### src/rtl/aes_host_driver_if.sv
// aes_host_driver_if: bundles the parallel host request/response port and the
// byte-serial AES engine bus seen by aes_host_driver.
interface aes_host_driver_if;
    logic         req_valid;
    logic         req_ready;
    logic [127:0] req_pt;
    logic [127:0] req_key;
    logic         req_key_load;
    logic [1:0]   aes_cmd;
    logic [7:0]   aes_din;
    logic         aes_ready;
    logic [7:0]   aes_dout;
    logic         aes_dok;
    logic [127:0] ct_data;
    logic         ct_valid;
    logic         ct_ready;
    logic         busy;
    logic         err;
    logic [1:0]   err_code;

    // master is the driver itself; slave is the host plus engine around it
    modport master (
        input  req_valid, req_pt, req_key, req_key_load,
        input  aes_ready, aes_dout, aes_dok, ct_ready,
        output req_ready, aes_cmd, aes_din, ct_data, ct_valid,
        output busy, err, err_code
    );

    modport slave (
        output req_valid, req_pt, req_key, req_key_load,
        output aes_ready, aes_dout, aes_dok, ct_ready,
        input  req_ready, aes_cmd, aes_din, ct_data, ct_valid,
        input  busy, err, err_code
    );
endinterface

### src/rtl/aes_host_driver.sv
// aes_host_driver: serializes a 128-bit plaintext (and optional key) onto the
// AES engine byte bus, starts it, and gathers the 16-byte ciphertext burst.
module aes_host_driver #(
    parameter int unsigned TIMEOUT_CYCLES = 256
) (
    input  logic              clk,
    input  logic              rst_,
    aes_host_driver_if.master bus
);

    typedef enum logic [2:0] {
        ST_IDLE,
        ST_SEND_PT,
        ST_SEND_KEY,
        ST_START,
        ST_COLLECT,
        ST_DRAIN
    } state_e;

    localparam logic [15:0] TMO_LAST = 16'(TIMEOUT_CYCLES - 1);

    state_e       state_q, state_d;
    logic [127:0] pt_q, pt_d;
    logic [127:0] key_q, key_d;
    logic         key_load_q, key_load_d;
    logic [3:0]   idx_q, idx_d;
    logic [15:0]  tmo_q, tmo_d;
    logic [4:0]   cnt_q, cnt_d;
    logic [127:0] shreg_q, shreg_d;
    logic [127:0] ct_data_q, ct_data_d;
    logic         ct_valid_q, ct_valid_d;
    logic         err_q, err_d;
    logic [1:0]   err_code_q, err_code_d;
    logic         req_ready;
    logic [1:0]   aes_cmd;
    logic [7:0]   aes_din;

    // A pending ciphertext blocks new work so it can never be overwritten
    assign req_ready = (state_q == ST_IDLE) && bus.aes_ready && !ct_valid_q;

    always_ff @(posedge clk or negedge rst_) begin
        if (!rst_) begin
            state_q    <= ST_IDLE;
            pt_q       <= '0;
            key_q      <= '0;
            key_load_q <= 1'b0;
            idx_q      <= '0;
            tmo_q      <= '0;
            cnt_q      <= '0;
            shreg_q    <= '0;
            ct_data_q  <= '0;
            ct_valid_q <= 1'b0;
            err_q      <= 1'b0;
            err_code_q <= 2'b00;
        end else begin
            state_q    <= state_d;
            pt_q       <= pt_d;
            key_q      <= key_d;
            key_load_q <= key_load_d;
            idx_q      <= idx_d;
            tmo_q      <= tmo_d;
            cnt_q      <= cnt_d;
            shreg_q    <= shreg_d;
            ct_data_q  <= ct_data_d;
            ct_valid_q <= ct_valid_d;
            err_q      <= err_d;
            err_code_q <= err_code_d;
        end
    end

    always_comb begin
        state_d    = state_q;
        pt_d       = pt_q;
        key_d      = key_q;
        key_load_d = key_load_q;
        idx_d      = idx_q;
        tmo_d      = tmo_q;
        cnt_d      = cnt_q;
        shreg_d    = shreg_q;
        ct_data_d  = ct_data_q;
        ct_valid_d = ct_valid_q;
        err_d      = 1'b0;
        err_code_d = err_code_q;

        if (ct_valid_q && bus.ct_ready) begin
            ct_valid_d = 1'b0;
        end

        case (state_q)
            ST_IDLE: begin
                if (bus.req_valid && req_ready) begin
                    pt_d       = bus.req_pt;
                    key_d      = bus.req_key;
                    key_load_d = bus.req_key_load;
                    idx_d      = '0;
                    state_d    = ST_SEND_PT;
                end
            end
            ST_SEND_PT: begin
                idx_d = idx_q + 4'd1;
                if (idx_q == 4'd15) begin
                    tmo_d   = '0;
                    state_d = key_load_q ? ST_SEND_KEY : ST_START;
                end
            end
            ST_SEND_KEY: begin
                idx_d = idx_q + 4'd1;
                if (idx_q == 4'd15) begin
                    tmo_d   = '0;
                    state_d = ST_START;
                end
            end
            ST_START: begin
                if (bus.aes_dok) begin
                    shreg_d = {shreg_q[119:0], bus.aes_dout};
                    cnt_d   = 5'd1;
                    state_d = ST_COLLECT;
                end else if (tmo_q == TMO_LAST) begin
                    err_d      = 1'b1;
                    err_code_d = 2'b01;
                    tmo_d      = '0;
                    state_d    = ST_IDLE;
                end else begin
                    tmo_d = tmo_q + 16'd1;
                end
            end
            ST_COLLECT: begin
                if (bus.aes_dok) begin
                    if (cnt_q == 5'd16) begin
                        err_d      = 1'b1;
                        err_code_d = 2'b11;
                        state_d    = ST_DRAIN;
                    end else begin
                        shreg_d = {shreg_q[119:0], bus.aes_dout};
                        cnt_d   = cnt_q + 5'd1;
                    end
                end else if (cnt_q == 5'd16) begin
                    ct_data_d  = shreg_q;
                    ct_valid_d = 1'b1;
                    cnt_d      = '0;
                    state_d    = ST_IDLE;
                end else begin
                    err_d      = 1'b1;
                    err_code_d = 2'b10;
                    cnt_d      = '0;
                    state_d    = ST_IDLE;
                end
            end
            ST_DRAIN: begin
                // Overflow bytes are swallowed until the engine ends its burst
                if (!bus.aes_dok) begin
                    cnt_d   = '0;
                    state_d = ST_IDLE;
                end
            end
            default: state_d = ST_IDLE;
        endcase
    end

    // idx counts bytes MSB-first, so ~idx selects byte lane 15-idx
    always_comb begin
        aes_cmd = 2'b00;
        aes_din = 8'h00;
        case (state_q)
            ST_SEND_PT: begin
                aes_cmd = 2'b01;
                aes_din = pt_q[{~idx_q, 3'b000} +: 8];
            end
            ST_SEND_KEY: begin
                aes_cmd = 2'b10;
                aes_din = key_q[{~idx_q, 3'b000} +: 8];
            end
            ST_START: aes_cmd = 2'b11;
            default: begin
                aes_cmd = 2'b00;
                aes_din = 8'h00;
            end
        endcase
    end

    assign bus.req_ready = req_ready;
    assign bus.aes_cmd   = aes_cmd;
    assign bus.aes_din   = aes_din;
    assign bus.ct_data   = ct_data_q;
    assign bus.ct_valid  = ct_valid_q;
    assign bus.busy      = (state_q != ST_IDLE);
    assign bus.err       = err_q;
    assign bus.err_code  = err_code_q;

endmodule

### src/flat_wrapper.sv
// flat-port wrapper written by rule: the top's interface ports become plain ports
module aes_host_driver_flat 
#(
    parameter int unsigned TIMEOUT_CYCLES = 256
)
  (clk, rst_, bus_req_valid, bus_req_pt, bus_req_key, bus_req_key_load, bus_aes_ready, bus_aes_dout, bus_aes_dok, bus_ct_ready, bus_req_ready, bus_aes_cmd, bus_aes_din, bus_ct_data, bus_ct_valid, bus_busy, bus_err, bus_err_code);
  aes_host_driver_if bus_i ();
  input  logic clk;
  input  logic rst_;
  input wire logic [$bits(bus_i.req_valid)-1:0] bus_req_valid;
  input wire logic [$bits(bus_i.req_pt)-1:0] bus_req_pt;
  input wire logic [$bits(bus_i.req_key)-1:0] bus_req_key;
  input wire logic [$bits(bus_i.req_key_load)-1:0] bus_req_key_load;
  input wire logic [$bits(bus_i.aes_ready)-1:0] bus_aes_ready;
  input wire logic [$bits(bus_i.aes_dout)-1:0] bus_aes_dout;
  input wire logic [$bits(bus_i.aes_dok)-1:0] bus_aes_dok;
  input wire logic [$bits(bus_i.ct_ready)-1:0] bus_ct_ready;
  output wire logic [$bits(bus_i.req_ready)-1:0] bus_req_ready;
  output wire logic [$bits(bus_i.aes_cmd)-1:0] bus_aes_cmd;
  output wire logic [$bits(bus_i.aes_din)-1:0] bus_aes_din;
  output wire logic [$bits(bus_i.ct_data)-1:0] bus_ct_data;
  output wire logic [$bits(bus_i.ct_valid)-1:0] bus_ct_valid;
  output wire logic [$bits(bus_i.busy)-1:0] bus_busy;
  output wire logic [$bits(bus_i.err)-1:0] bus_err;
  output wire logic [$bits(bus_i.err_code)-1:0] bus_err_code;
  assign bus_i.req_valid = bus_req_valid;
  assign bus_i.req_pt = bus_req_pt;
  assign bus_i.req_key = bus_req_key;
  assign bus_i.req_key_load = bus_req_key_load;
  assign bus_i.aes_ready = bus_aes_ready;
  assign bus_i.aes_dout = bus_aes_dout;
  assign bus_i.aes_dok = bus_aes_dok;
  assign bus_i.ct_ready = bus_ct_ready;
  assign bus_req_ready = bus_i.req_ready;
  assign bus_aes_cmd = bus_i.aes_cmd;
  assign bus_aes_din = bus_i.aes_din;
  assign bus_ct_data = bus_i.ct_data;
  assign bus_ct_valid = bus_i.ct_valid;
  assign bus_busy = bus_i.busy;
  assign bus_err = bus_i.err;
  assign bus_err_code = bus_i.err_code;
  aes_host_driver #(.TIMEOUT_CYCLES(TIMEOUT_CYCLES)) u_core (.clk(clk), .rst_(rst_), .bus(bus_i));
endmodule
### config.mk
export PLATFORM = asap7
export DESIGN_NAME = aes_host_driver_flat
export DESIGN_NICKNAME = d
export VERILOG_FILES = /design/src/rtl/aes_host_driver_if.sv /design/src/rtl/aes_host_driver.sv /design/src/flat_wrapper.sv
export SDC_FILE = /design/constraint.sdc
export NUM_CORES = 1
export LEC_CHECK = 0
export BUFFER_PORTS_ARGS = -buffer_cell BUFx2_ASAP7_75t_R
export CORE_UTILIZATION = 35
export CORNER = WC
export CTS_BUF_LIST = BUFx4_ASAP7_75t_R
export DETAILED_ROUTE_END_ITERATION = 12
export GPL_ROUTABILITY_DRIVEN = 0
export SYNTH_ARGS = -nofsm -noshare
export SYNTH_HDL_FRONTEND = slang
export SYNTH_SLANG_ARGS = --single-unit
export TNS_END_PERCENT = 5
### constraint.sdc
# times in ps, capacitances in fF
create_clock -name clk -period 427 [get_ports clk]
set_input_delay 21.35 -clock clk [delete_from_list [all_inputs] [get_ports clk]]
set_output_delay 21.35 -clock clk [all_outputs]
set_load 1 [all_outputs]
# [After elaboration in Yosys (flattened, before gate mapping)]
# Index checks and enable logic that the tools add are counted.
[word_totals] word_cells=104 in_bits=271 register_bits=545 output_inout_bits=144
[classes] bitwise_logic=2 eq_ne=22 n_mux=43 add_sub_neg=3 n_reduce_logical=20 shifts=2
[ops] cell="$mux 128" count=3
[ops] cell="$pmux 128 s2" count=1
[ops] cell="$shiftx 128x8->8" count=2
[ops] cell="$mux 16" count=3
[ops] cell="$pmux 16 s2" count=1
[ops] cell="$mux 3" count=8
[ops] cell="$mux 5" count=4
[ops] cell="$pmux 3 s6" count=1
[ops] cell="$add 16x1->16 const B" count=1
[ops] cell="$eq 16x8->1 const B" count=1
[ops] cell="$pmux 8 s2" count=1
[ops] cell="$pmux 5 s3" count=1
[ops] cell="$ne 2x2->1 const B" count=6
[ops] cell="$mux 1" count=10
[ops] cell="$mux 2" count=5
[ops] cell="$ne 2x1->1 const B" count=4
[ops] cell="$pmux 4 s2" count=1
[ops] cell="$reduce_and 4->1" count=2
[ops] cell="$eq 3x2->1 const B" count=2
[ops] cell="$eq 3x3->1 const B" count=2
[ops] cell="$ne 3x2->1 const B" count=2
[ops] cell="$ne 3x3->1 const B" count=2
[ops] cell="$pmux 2 s3" count=1
[ops] cell="$reduce_and 3->1" count=2
[ops] cell="other kinds (19)" count=26

# [Logic depth before layout (Yosys ltp)]
# Gate-level depths: netlist (run 1).
[logic_depth] depth_word=6 mapped_depth=9

# [Least setup slack after synthesis (run 1)]
# No wires, ideal clock.
[synth_path] path_type="reg2reg" from="reg u_core.idx_q[2]" to="reg u_core.tmo_q[13]" setup_time_ps=33.3 t_arrival_ps=418.9 n_path_buf=1 path_slack_ps=-25.2 synth_period_minus_slack_ps=452.2 required_time_ps=393.7 path_stages_with_launch=8 cell_sequence="DFFASRHQNx1 > BUFx3 > OR4x1 > NAND3x1 > NAND3x1 > OR5x1 > XOR2x2 > AND2x4"
[synth_via] elab_chain_cells=3
[synth_lines] item="from (decl)" line_no="aes_host_driver.sv:26" rtl="logic [3:0] idx_q, idx_d;"
[synth_lines] item="from (signal assigned)" line_no="aes_host_driver.sv:60" rtl="idx_q <= idx_d;"
[synth_lines] item="$eq 4x4->1" line_no="aes_host_driver.sv:101, aes_host_driver.sv:108"
[synth_lines] item="$ne 2x1->1 (no source line)"
[synth_lines] item="$reduce_and 3->1 (no source line)"
[synth_lines] item="to (signal assigned)" line_no="aes_host_driver.sv:61" rtl="tmo_q <= tmo_d;"
[synth_lines] item="to (decl)" line_no="aes_host_driver.sv:27" rtl="logic [15:0] tmo_q, tmo_d;"
# No other way between the ends.
# A chain may end at the register's enable or synchronous reset.

# [Worst setup path in the final report (run 1)]
[layout_path] from="reg u_core.idx_q[0]" to="out bus_aes_din[3]"
[layout_via] elab_chain_cells=3
[layout_lines] item="$not 4->4 *" line_no="aes_host_driver.sv:167, aes_host_driver.sv:171"
[layout_lines] item="$shiftx 128x8->8, on equally long branches" line_no="aes_host_driver.sv:171, aes_host_driver.sv:167"
[layout_lines] item="$pmux 8 s2 *" line_no="aes_host_driver.sv:164" rtl="case (state_q)"
[layout_lines] item="to (decl)" line_no="flat_wrapper.sv:20" rtl="output wire logic [$bits(bus_i.aes_din)-1:0] bus_aes_din;"
# Every way passes the cells marked *; elsewhere a longest branch is shown, timed or not.

==> flow_summary.json, run 1 <==
{
  "area_growth_pct": 54.7,
  "p_clk_frac": 0.180,
  "power.density_nw_per_um2": 8970,
  "netlist_area_um2": 376,
  "clock_sinks": 545,
  "p_sw_frac": 0.365,
  "period_needed_ps": 664,
  "final_nets": 5367,
  "combPwrFrac": 0.449,
  "grtUsagem2": 0.246,
  "first_iter_violations": 830,
  "setup_viol": 473,
  "initial_utilization": 0.352,
  "slew_headroom": 0.347,
  "path_max_fanout": 24,
  "rsz0062_at_grt": "yes",
  "netlist_instances": 2471,
  "finalHoldViolCount": 0,
  "ant_nets": 0,
  "routed_wire_length_per_instance_um": 2.41,
  "nFillCells": 4754,
  "seq_power_share": 0.371,
  "leakagePower_uw": 6.51,
  "clkTransAtPathRegs_ps": 28,
  "grtUsagem3": 0.211,
  "start_kind": "flop",
  "cts_buffers": 98,
  "maxCapViolCount": 0,
  "status": "complete, but fails checks",
  "synth_fa_ha_area_frac": 0,
  "grt_max_degree": 64,
  "dpl.hpwl_um": 7410,
  "internal-power_uw": 3300,
  "min_path_type": "in2reg",
  "diodes": 0,
  "violations": "negative setup slack",
  "fin_tns_setup_ps": -13008,
  "avgSynthCellArea_um2": 0.152,
  "top_usage_layer": "M2",
  "tightest_slew_ps": 209,
  "peakVddDrop_mv": 3.48,
  "ys_seq_elements": 545,
  "viasPerCell": 6.63,
  "fin_crit_sh": 1.55,
  "crit_type": "reg2out",
  "cts-root-buf": "BUFx4",
  "critPathRequiredTime_ps": 406,
  "yosys.area_share.simple": 0.191,
  "grt.m4_usage": 0.0321,
  "drt-total-wl_um": 13200,
  "first_pass_iters": 6,
  "core.rowCount": 121,
  "worst_slack_ps": -237,
  "synth.distinct_cells": 32,
  "die_y_um": 34.8,
  "synth-compound-area-share": 0.194,
  "cp.arrival_ps": 642,
  "ios": 415,
  "grt_overflow": 0,
  "grt_pass1_wl_um": 16200,
  "h-tree-depth": 3,
  "async_reset_ff_frac": 1.00,
  "grt_usage": 0.105,
  "yosysSeqAreaShare": 0.549,
  "final_util": 0.544,
  "power_switching_uw": 1910,
  "endpoint_kind": "primary output",
  "fin_worst_skew_ps": 17.7,
  "die_x_um": 34.8,
  "holdWs_ps": 17.4,
  "dieArea_um2": 1210,
  "ys.flop_type": "DFFASRHQNx1",
  "grt_pass1_vias": 28339,
  "yosysWarnings": 1,
  "drv_slew": 0,
  "core_area_um2": 1070,
  "worstSkewPairLatency_ps": 174,
  "io_buffers": 414,
  "synth_comb_area_leader": "compound AO/OA/AOI/OAI gates",
  "max_clock_freq_mhz": 1510,
  "drc_errors": 0,
  "layout-drive-gt1-share": 0.537,
  "cts_tree": "built",
  "power_uw": 5220,
  "synth_xor_area_frac": 0.00256,
  "ctsLongestPathBuffers": 3,
  "via_count": 36287
}
-- cells in the mapped netlist, drive strengths merged (2+ instances only) --
cell type  number  area [µm²]
OA211          65        7.58
NOR2          205        17.9
AO21          347        30.4
AOI22          33        4.81
OR4            17        1.74
AND3          117        10.3
OR2             8       0.700
NAND2         206        18.1
XOR2            4       0.642
INV           217        9.49
XNOR2           2       0.321
AND2          204        17.9
NAND3           4       0.642
BUF           172        14.4
DFFASRHQN     545         207
AND4            6       0.612
OA21          142        14.5
AO32            2       0.233
OR3            41        3.59
OAI21           8       0.933
AOI21         122        14.2
-- path summary, 6_finish.rpt --
path | startpoint | endpoint | slack [ps] | cells past startpoint
hold reg to reg | u_core.shreg_q[120]$_DFFE_PN0P_ | u_core.shreg_q[120]$_DFFE_PN0P_ | 87 | 1
hold / removal | bus_req_pt[101] | u_core.pt_q[101]$_DFFE_PN0P_ | 17 | 7
setup / recovery | u_core.idx_q[0]$_DFFE_PN0P_ | bus_aes_din[3] | -237 | 8
min in group asynchronous | rst_ | u_core.pt_q[25]$_DFFE_PN0P_ | 26 | 7
setup reg to reg | u_core.state_q[2]$_DFFE_PN0P_ | u_core.tmo_q[3]$_DFFE_PN0P_ | -45 | 8
max in group asynchronous | rst_ | u_core.pt_q[77]$_DFFE_PN0P_ | 287 | 7
-- metrics by stage --
step	instance area, µm²	setup slack (ps)	instances
4_1_cts	520	-235	4693
2_1_floorplan	400	-24.5	3015
3_5_place_dp	443	-55.3	3732
6_report	582	-237	5470
3_3_place_gp	443	-49.1	3732
5_1_grt	582	-265	5470
-- kinds of logic (layout without fill, tap and decap cells) --
logic type	Yosys count	count (layout)
AOI/OAI and AO/OA	720	720
buffers and inverters	389	2541
other	1	545
DFF	545	545
and+or+nand+nor	810	810
xor gates and xnor gates	6	6
-- cell type report --
cell class / instances / area, µm² / area share
Clock buffer: 141 / 14.4 / 0.0247
Clock inverter: 30 / 1.91 / 0.00328
Inverter: 217 / 9.67 / 0.0166
Multi-Input combinational cell: 1536 / 146 / 0.252
Sequential cell: 545 / 207 / 0.355
Tap cell: 303 / 8.84 / 0.0152
Tie cell: 545 / 23.8 / 0.0410
Timing Repair Buffer: 2153 / 170 / 0.292
-- per-layer routing --
metal	vias up	routed length, µm
M1	12832	-
M3	3327	6650
M2	19429	4120
M5	10	788
M7	-	10
M4	685	1580
M6	4	25
-- state kept, by name (all words and copies together) (netlist names) --
signal	count
u_core.bus.ct_data	128
u_core.key_q	128
u_core.pt_q	128
u_core.shreg_q	128
u_core.tmo_q	16
u_core.cnt_q	5
u_core.idx_q	4
u_core.state_q	3
u_core.bus.err_code	2
u_core.bus.ct_valid	1
u_core.bus.err	1
u_core.key_load_q	1
-- placed cells by master, fill, tap and decap left out, types with 40 or more instances in the layout --
master       netlist  routed
AND2x2           203     199
AND3x1           115     112
AO21x1           347     346
AOI21x1          122     122
BUFx2            110    2007
BUFx4              0     141
BUFx6f             5      78
DFFASRHQNx1      545     545
INVx1            217     211
NAND2x1          205     204
NOR2x1           205     199
OA211x2           65      65
OA21x2           142     142
OR3x1             41      40
TIEHIx1            1     545
-- critical path: stages, from the launching register on --
cell         delay [ps]
DFFASRHQNx1         101
BUFx10               55
BUFx6f               47
AND2x2               44
AO21x1               44
AOI22x1              33
AND3x1               48
OR4x1                39
BUFx2                38
-- power groups by stage --
stage	registers [µW]	logic (µW)	clock network (µW)
after global routing	1950	2420	990
after floorplan	1850	1570	0
after detailed placement	1930	1960	0
after global placement	1940	1950	0
after CTS	1910	2110	936
final	1940	2340	940
-- what timing repair did --
action | 4_1_cts | 5_1_grt
setup endpoints to repair | 276 | 531
hold buffers | 785 | 759
setup buffers | 6 | 12
pin swaps | 33 | 25
endpoints found under the hold margin | 915 | 207
gates cloned | 1 | 9
(Power assumes the default switching activity.)
==> run 2, diff against run 1 <==
--- a/config.mk
+++ b/config.mk
@@ -6,7 +6,7 @@
 export NUM_CORES = 1
 export LEC_CHECK = 0
 export BUFFER_PORTS_ARGS = -buffer_cell BUFx2_ASAP7_75t_R
-export CORE_UTILIZATION = 35
+export CORE_UTILIZATION = 25
 export CORNER = WC
 export CTS_BUF_LIST = BUFx4_ASAP7_75t_R
 export DETAILED_ROUTE_END_ITERATION = 12
==> constraint.sdc (replaced) <==
# times in ps, capacitances in fF
create_clock -name clk -period 690 [get_ports clk]
set_input_delay 34.5 -clock clk [delete_from_list [all_inputs] [get_ports clk]]
set_output_delay 34.5 -clock clk [all_outputs]
set_load 1 [all_outputs]
==> run 2 against run 1 <==
Net effect:
- the run now ends clean
- clock skew rose by 0.61 ps
- worst hold slack gained 3.9 ps
- global-route usage fell by 2.6 points
- clock-buffer cell count rose by 11
- sequential share of layout area is 1.2 points higher
- sequential cell count did not move
- largest cell class unchanged
- largest power group unchanged
==> flow_summary.json, run 2 (synthesis results as in run 1) <==
{
  "status": "completed",
  "cp.arrival_ps": 644,
  "peakVddDrop_mv": 2.87,
  "fin_tns_setup_ps": 0,
  "core.rowCount": 143,
  "io_buffers": 414,
  "diodes": 0,
  "cts_buffers": 101,
  "route.m4.wl_um": 1600,
  "dpl.hpwl_um": 7830,
  "core_area_um2": 1490,
  "power.density_nw_per_um2": 6010,
  "startpoint": "u_core.idx_q[0]$_DFFE_PN0P_",
  "min_path_type": "in2reg",
  "grt_usage": 0.0795,
  "dieArea_um2": 1660,
  "routed_wire_length_per_instance_um": 2.47,
  "final_cell_mix": "BUFx2, DFFASRHQNx1, TIEHIx1, AO21x1, INVx1",
  "p_sw_frac": 0.363,
  "layout.cells.most_common": "BUFx2",
  "internal-power_uw": 2150,
  "ios": 415,
  "reg2reg_to": "u_core.pt_q[99]$_DFFE_PN0P_",
  "clock_sinks": 545,
  "rsz0062_at_grt": "yes",
  "fin_crit_sh": 0.983,
  "drv_slew": 0,
  "first_iter_violations": 841,
  "grt_pass1_vias": 27604,
  "endpoint": "bus_aes_din[0]",
  "via_count": 35518,
  "reg2regPathDepth": 8,
  "ant_nets": 0,
  "die_x_um": 40.8,
  "area_growth_pct": 49.5,
  "route.m3.wl_um": 6280,
  "first_pass_iters": 4,
  "nFillCells": 6476,
  "seq_power_share": 0.349,
  "place_inst": 3674,
  "crit_type": "reg2out",
  "layout-drive-gt1-share": 0.518,
  "period_needed_ps": 678,
  "power_switching_uw": 1230,
  "tightest_slew_ps": 266,
  "die_y_um": 40.8,
  "h-tree-depth": 3,
  "path_max_fanout": 13,
  "final_nets": 5197,
  "cts-root-buf": "BUFx4",
  "clkTransAtPathRegs_ps": 29,
  "endpoint_kind": "primary output",
  "drc_errors": 0,
  "start_kind": "flop",
  "ctsLongestPathBuffers": 3,
  "combPwrFrac": 0.472,
  "p_clk_frac": 0.179,
  "worstSkewPairLatency_ps": 176,
  "finalHoldViolCount": 0,
  "wl_m2_um": 4440,
  "drt-total-wl_um": 13200,
  "fin_worst_skew_ps": 18.3,
  "grt_max_degree": 83,
  "rrSetupSlack_ps": 83,
  "initial_utilization": 0.252,
  "finalNonFillerCells": 5358,
  "leakagePower_uw": 5.95,
  "setup_viol": 0,
  "timing.rr.start": "u_core.state_q[2]$_DFFE_PN0P_",
  "grt_pass1_wl_um": 16400,
  "cts_tree": "built",
  "slew_headroom": 0.170,
  "maxCapViolCount": 0,
  "viasPerCell": 6.63,
  "max_clock_freq_mhz": 1470,
  "grt_overflow": 0,
  "critPathRequiredTime_ps": 656
}
run 2: through the flow:
step	hold WS [ps]	setup WS (ps)	cell area (µm²)	total power [µW]	utilization
2_1_floorplan	6.25	238	400	2120	-
3_3_place_gp	62.5	117	432	2350	0.289
3_5_place_dp	60.9	117	432	2360	0.289
4_1_cts	-103	-3.23	508	3200	0.340
5_1_grt	-1.06	-20.4	562	3480	0.376
6_report	21.3	12.0	562	3380	0.376
run 2: routing by layer:
metal,vias to the layer above,global-route usage,share of wire
M7,-,0,0.0014
M6,8,0,0.00015
M5,10,0.0226,0.068
M4,779,0.0252,0.12
M3,3216,0.154,0.47
M2,19010,0.188,0.34
M1,12495,-,-
run 2: worst min path at each step:
stage | start | end | slack [ps] | cells after the start
6_report | bus_aes_dok | u_core.state_q[2]$_DFFE_PN0P_ | 21 | 6
4_1_cts | bus_req_pt[82] | u_core.pt_q[82]$_DFFE_PN0P_ | -103 | 3
2_1_floorplan | rst_ | u_core.bus.ct_data[0]$_DFFE_PN0P_ | 6 | 0
3_5_place_dp | rst_ | u_core.shreg_q[29]$_DFFE_PN0P_ | 61 | 1
3_3_place_gp | rst_ | u_core.shreg_q[29]$_DFFE_PN0P_ | 62 | 1
5_1_grt | bus_req_key[82] | u_core.key_q[82]$_DFFE_PN0P_ | -1 | 7
run 2: layout make-up:
type,instances,area (µm²),share of cell area
flip-flops and latches,545,207,0.367
clock buffers,152,15.5,0.0276
inverters,217,9.68,0.0172
well taps,358,10.4,0.0186
repair inverters,1,0.0583,0.000104
clock inverters,25,1.75,0.00311
multi-input cells,1536,146,0.259
tie cells,545,23.8,0.0424
repair buffers,1979,149,0.264
run 2: critical path, stage by stage, from the launching register on:
cell and delay, ps:
DFFASRHQNx1 100, BUFx10 55, BUFx16f 42, NAND2x1 16, OA211x2 55, OR3x1 47
AND3x1 29, OR4x1 77, BUFx3 39
run 2: timing repair:
action,4_1_cts,5_1_grt
hold buffers,776,715
endpoints found under the hold margin,735,277
endpoints found under the setup margin,8,9
cloned,1,8
setup buffers,7,0
pin swaps,0,3
run 2: power groups by stage:
| stage | clock, µW | sequential, µW | combinational, µW |
|---|---|---|---|
| 2_1_floorplan | 0 | 1150 | 971 |
| 3_5_place_dp | 0 | 1190 | 1170 |
| 4_1_cts | 608 | 1170 | 1420 |
| 6_report | 606 | 1180 | 1600 |
| 5_1_grt | 642 | 1190 | 1650 |
| 3_3_place_gp | 0 | 1190 | 1170 |
==> run 3, diff against run 2 <==
--- a/config.mk
+++ b/config.mk
@@ -5,6 +5,7 @@
 export SDC_FILE = /design/constraint.sdc
 export NUM_CORES = 1
 export LEC_CHECK = 0
+export ABC_AREA = 1
 export BUFFER_PORTS_ARGS = -buffer_cell BUFx2_ASAP7_75t_R
 export CORE_UTILIZATION = 25
 export CORNER = WC
==> run 3 against run 2 <==
Net effect:
- design area up 0.64%
- global-route usage down 0.26 points
- setup slack worse by 2.2 ps
- core utilization down 0.95 points
- clock skew down 2.4 ps
- cell count about the same
- critical path type unchanged
- largest power group unchanged
==> flow_summary.json, run 3 <==
{
  "synth.distinct_cells": 35,
  "initial_utilization": 0.252,
  "die_x_um": 41.5,
  "viasPerCell": 6.65,
  "p_clk_frac": 0.170,
  "drt-total-wl_um": 13300,
  "design_area_um2": 566,
  "netlist_area_um2": 390,
  "period_needed_ps": 680,
  "endpoint_kind": "primary output",
  "grtUsagem2": 0.188,
  "synth_area_leaders": "DFFASRHQNx1, AO21x1, NOR2x1",
  "io_buffers": 414,
  "cts_tree": "built",
  "core_area_um2": 1540,
  "drc_errors": 0,
  "ys.flop_type": "DFFASRHQNx1",
  "yosysSeqAreaShare": 0.530,
  "cp.arrival_ps": 646,
  "grt_pass1_vias": 27660,
  "ys_seq_elements": 545,
  "crit_type": "reg2out",
  "ios": 415,
  "grt.m4_usage": 0.0323,
  "dpl.hpwl_um": 7710,
  "max_clock_freq_mhz": 1470,
  "grt_overflow": 0,
  "netlist_top_cells_count": "DFFASRHQNx1, AO21x1, NOR2x1",
  "ant_nets": 0,
  "netlist_instances": 2525,
  "final_nets": 5194,
  "grt_usage": 0.0768,
  "h-tree-depth": 3,
  "nFillCells": 6559,
  "layout.cells.most_common": "BUFx2",
  "routed_wire_length_per_instance_um": 2.49,
  "multi_input_area_um2": 153,
  "die_y_um": 41.5,
  "area_growth_pct": 45.3,
  "finalHoldViolCount": 0,
  "dieArea_um2": 1720,
  "power.density_nw_per_um2": 6120,
  "first_iter_violations": 1029,
  "tightest_slew_ps": 262,
  "status": "completed",
  "grtUsagem3": 0.142,
  "layout-drive-gt1-share": 0.459,
  "place_inst": 3722,
  "avgSynthCellArea_um2": 0.154,
  "worstSkewPairLatency_ps": 175,
  "drv_slew": 0,
  "leakagePower_uw": 5.60,
  "critPathRequiredTime_ps": 656,
  "min_path_type": "in2reg",
  "clkTransAtPathRegs_ps": 29,
  "path_max_fanout": 24,
  "combPwrFrac": 0.463,
  "placed_area_um2": 441,
  "holdPathStages": 7,
  "slew_headroom": 0.181,
  "fin_worst_skew_ps": 15.9,
  "setup_viol": 0,
  "maxCapViolCount": 0,
  "holdWs_ps": 19.0,
  "top_usage_layer": "M2",
  "grt_max_degree": 115,
  "synth_most_common_cell": "DFFASRHQNx1",
  "worst_slack_ps": 9.73,
  "reg2regPathDepth": 8,
  "async_reset_ff_frac": 1.00,
  "finalNonFillerCells": 5354,
  "diodes": 0,
  "internal-power_uw": 2110,
  "core.rowCount": 145,
  "p_sw_frac": 0.388,
  "final_cell_mix": "BUFx2, DFFASRHQNx1, TIEHIx1, AO21x1, NOR2x1",
  "first_pass_iters": 4,
  "fin_crit_sh": 0.986,
  "grt_pass1_wl_um": 16500,
  "start_kind": "flop",
  "clock_sinks": 545,
  "cts-root-buf": "BUFx4",
  "via_count": 35588,
  "seq_power_share": 0.367,
  "post-synth-top-area-cell": "DFFASRHQNx1",
  "ctsLongestPathBuffers": 3,
  "rsz0062_at_grt": "yes",
  "synth_top_area_frac": 0.530,
  "power_switching_uw": 1340,
  "cts_buffers": 101,
  "post-place-ws_ps": 121,
  "yosysWarnings": 1,
  "seq_area_um2": 207,
  "peakVddDrop_mv": 2.19
}
-- run 3: cell type report --
type / instances / area share
sequential: 545 / 0.365
multi-input combinational: 1552 / 0.270
timing repair buffer: 1933 / 0.255
tie: 545 / 0.0421
clock buffer: 147 / 0.0265
inverter: 245 / 0.0197
tap: 363 / 0.0187
clock inverter: 24 / 0.00276
-- run 3: repair_timing --
action,4_1_cts,5_1_grt
setup buffers,3,0
hold buffers,781,673
endpoints found under the hold margin,648,273
pin swaps,2,14
cloned,1,3
endpoints found under the setup margin,8,9
-- run 3: through the flow --
| stage | utilization | total power (µW) | TNS [ps] |
|---|---|---|---|
| after CTS | 0.334 | 3320 | -2.67 |
| after global placement | 0.286 | 2500 | 0 |
| after floorplan | - | 2280 | 0 |
| after global routing | 0.367 | 3580 | -103 |
| final | 0.367 | 3460 | 0 |
| after detailed placement | 0.286 | 2510 | 0 |
-- run 3: logic make-up after synthesis --
family                 share of synthesized area
AO/OA/AOI/OAI                              0.253
AND/OR/NAND/NOR                            0.136
flip-flops                                 0.530
buffers and inverters                     0.0778
XOR/XNOR                                 0.00247
other                                   0.000112
-- run 3: final timing paths --
check                                                   start  slack [ps]                                 end
max                               u_core.idx_q[0]$_DFFE_PN0P_          10                      bus_aes_din[2]
min in group asynchronous                                rst_          48      u_core.shreg_q[23]$_DFFE_PN0P_
min                                           bus_req_key[18]          19        u_core.key_q[18]$_DFFE_PN0P_
max in group asynchronous                                rst_         395  u_core.bus.ct_data[98]$_DFFE_PN0P_
max reg2reg                     u_core.state_q[1]$_DFFE_PN0P_          60        u_core.key_q[83]$_DFFE_PN0P_
min reg2reg                u_core.bus.err_code[0]$_DFFE_PN0P_          84  u_core.bus.err_code[0]$_DFFE_PN0P_
-- run 3: layer usage --
metal  share of wire  up-vias  wire length, µm
M4              0.15      530             1960
M1                 -    12589                -
M5             0.047       12              620
M2              0.33    19202             4440
M6           0.00045        8                6
M7            0.0017        -               22
M3              0.47     3247             6270
-- run 3: worst max-delay path, stage by stage (launching register included) --
cell and delay (ps):
DFFASRHQNx1 95, BUFx2 52, INVx4 22, BUFx6f 49, AOI211x1 55, OAI21x1 38, AOI21x1 31, OAI21x1 48
NAND2x1 31, BUFx3 36
-- run 3: power by group through the flow --
stage	Clock [µW]	Combinational [µW]	Sequential [µW]
finish	589	1600	1270
global route	625	1670	1280
CTS	591	1470	1260
detailed placement	0	1230	1280
global placement	0	1220	1280
floorplan	0	1050	1230
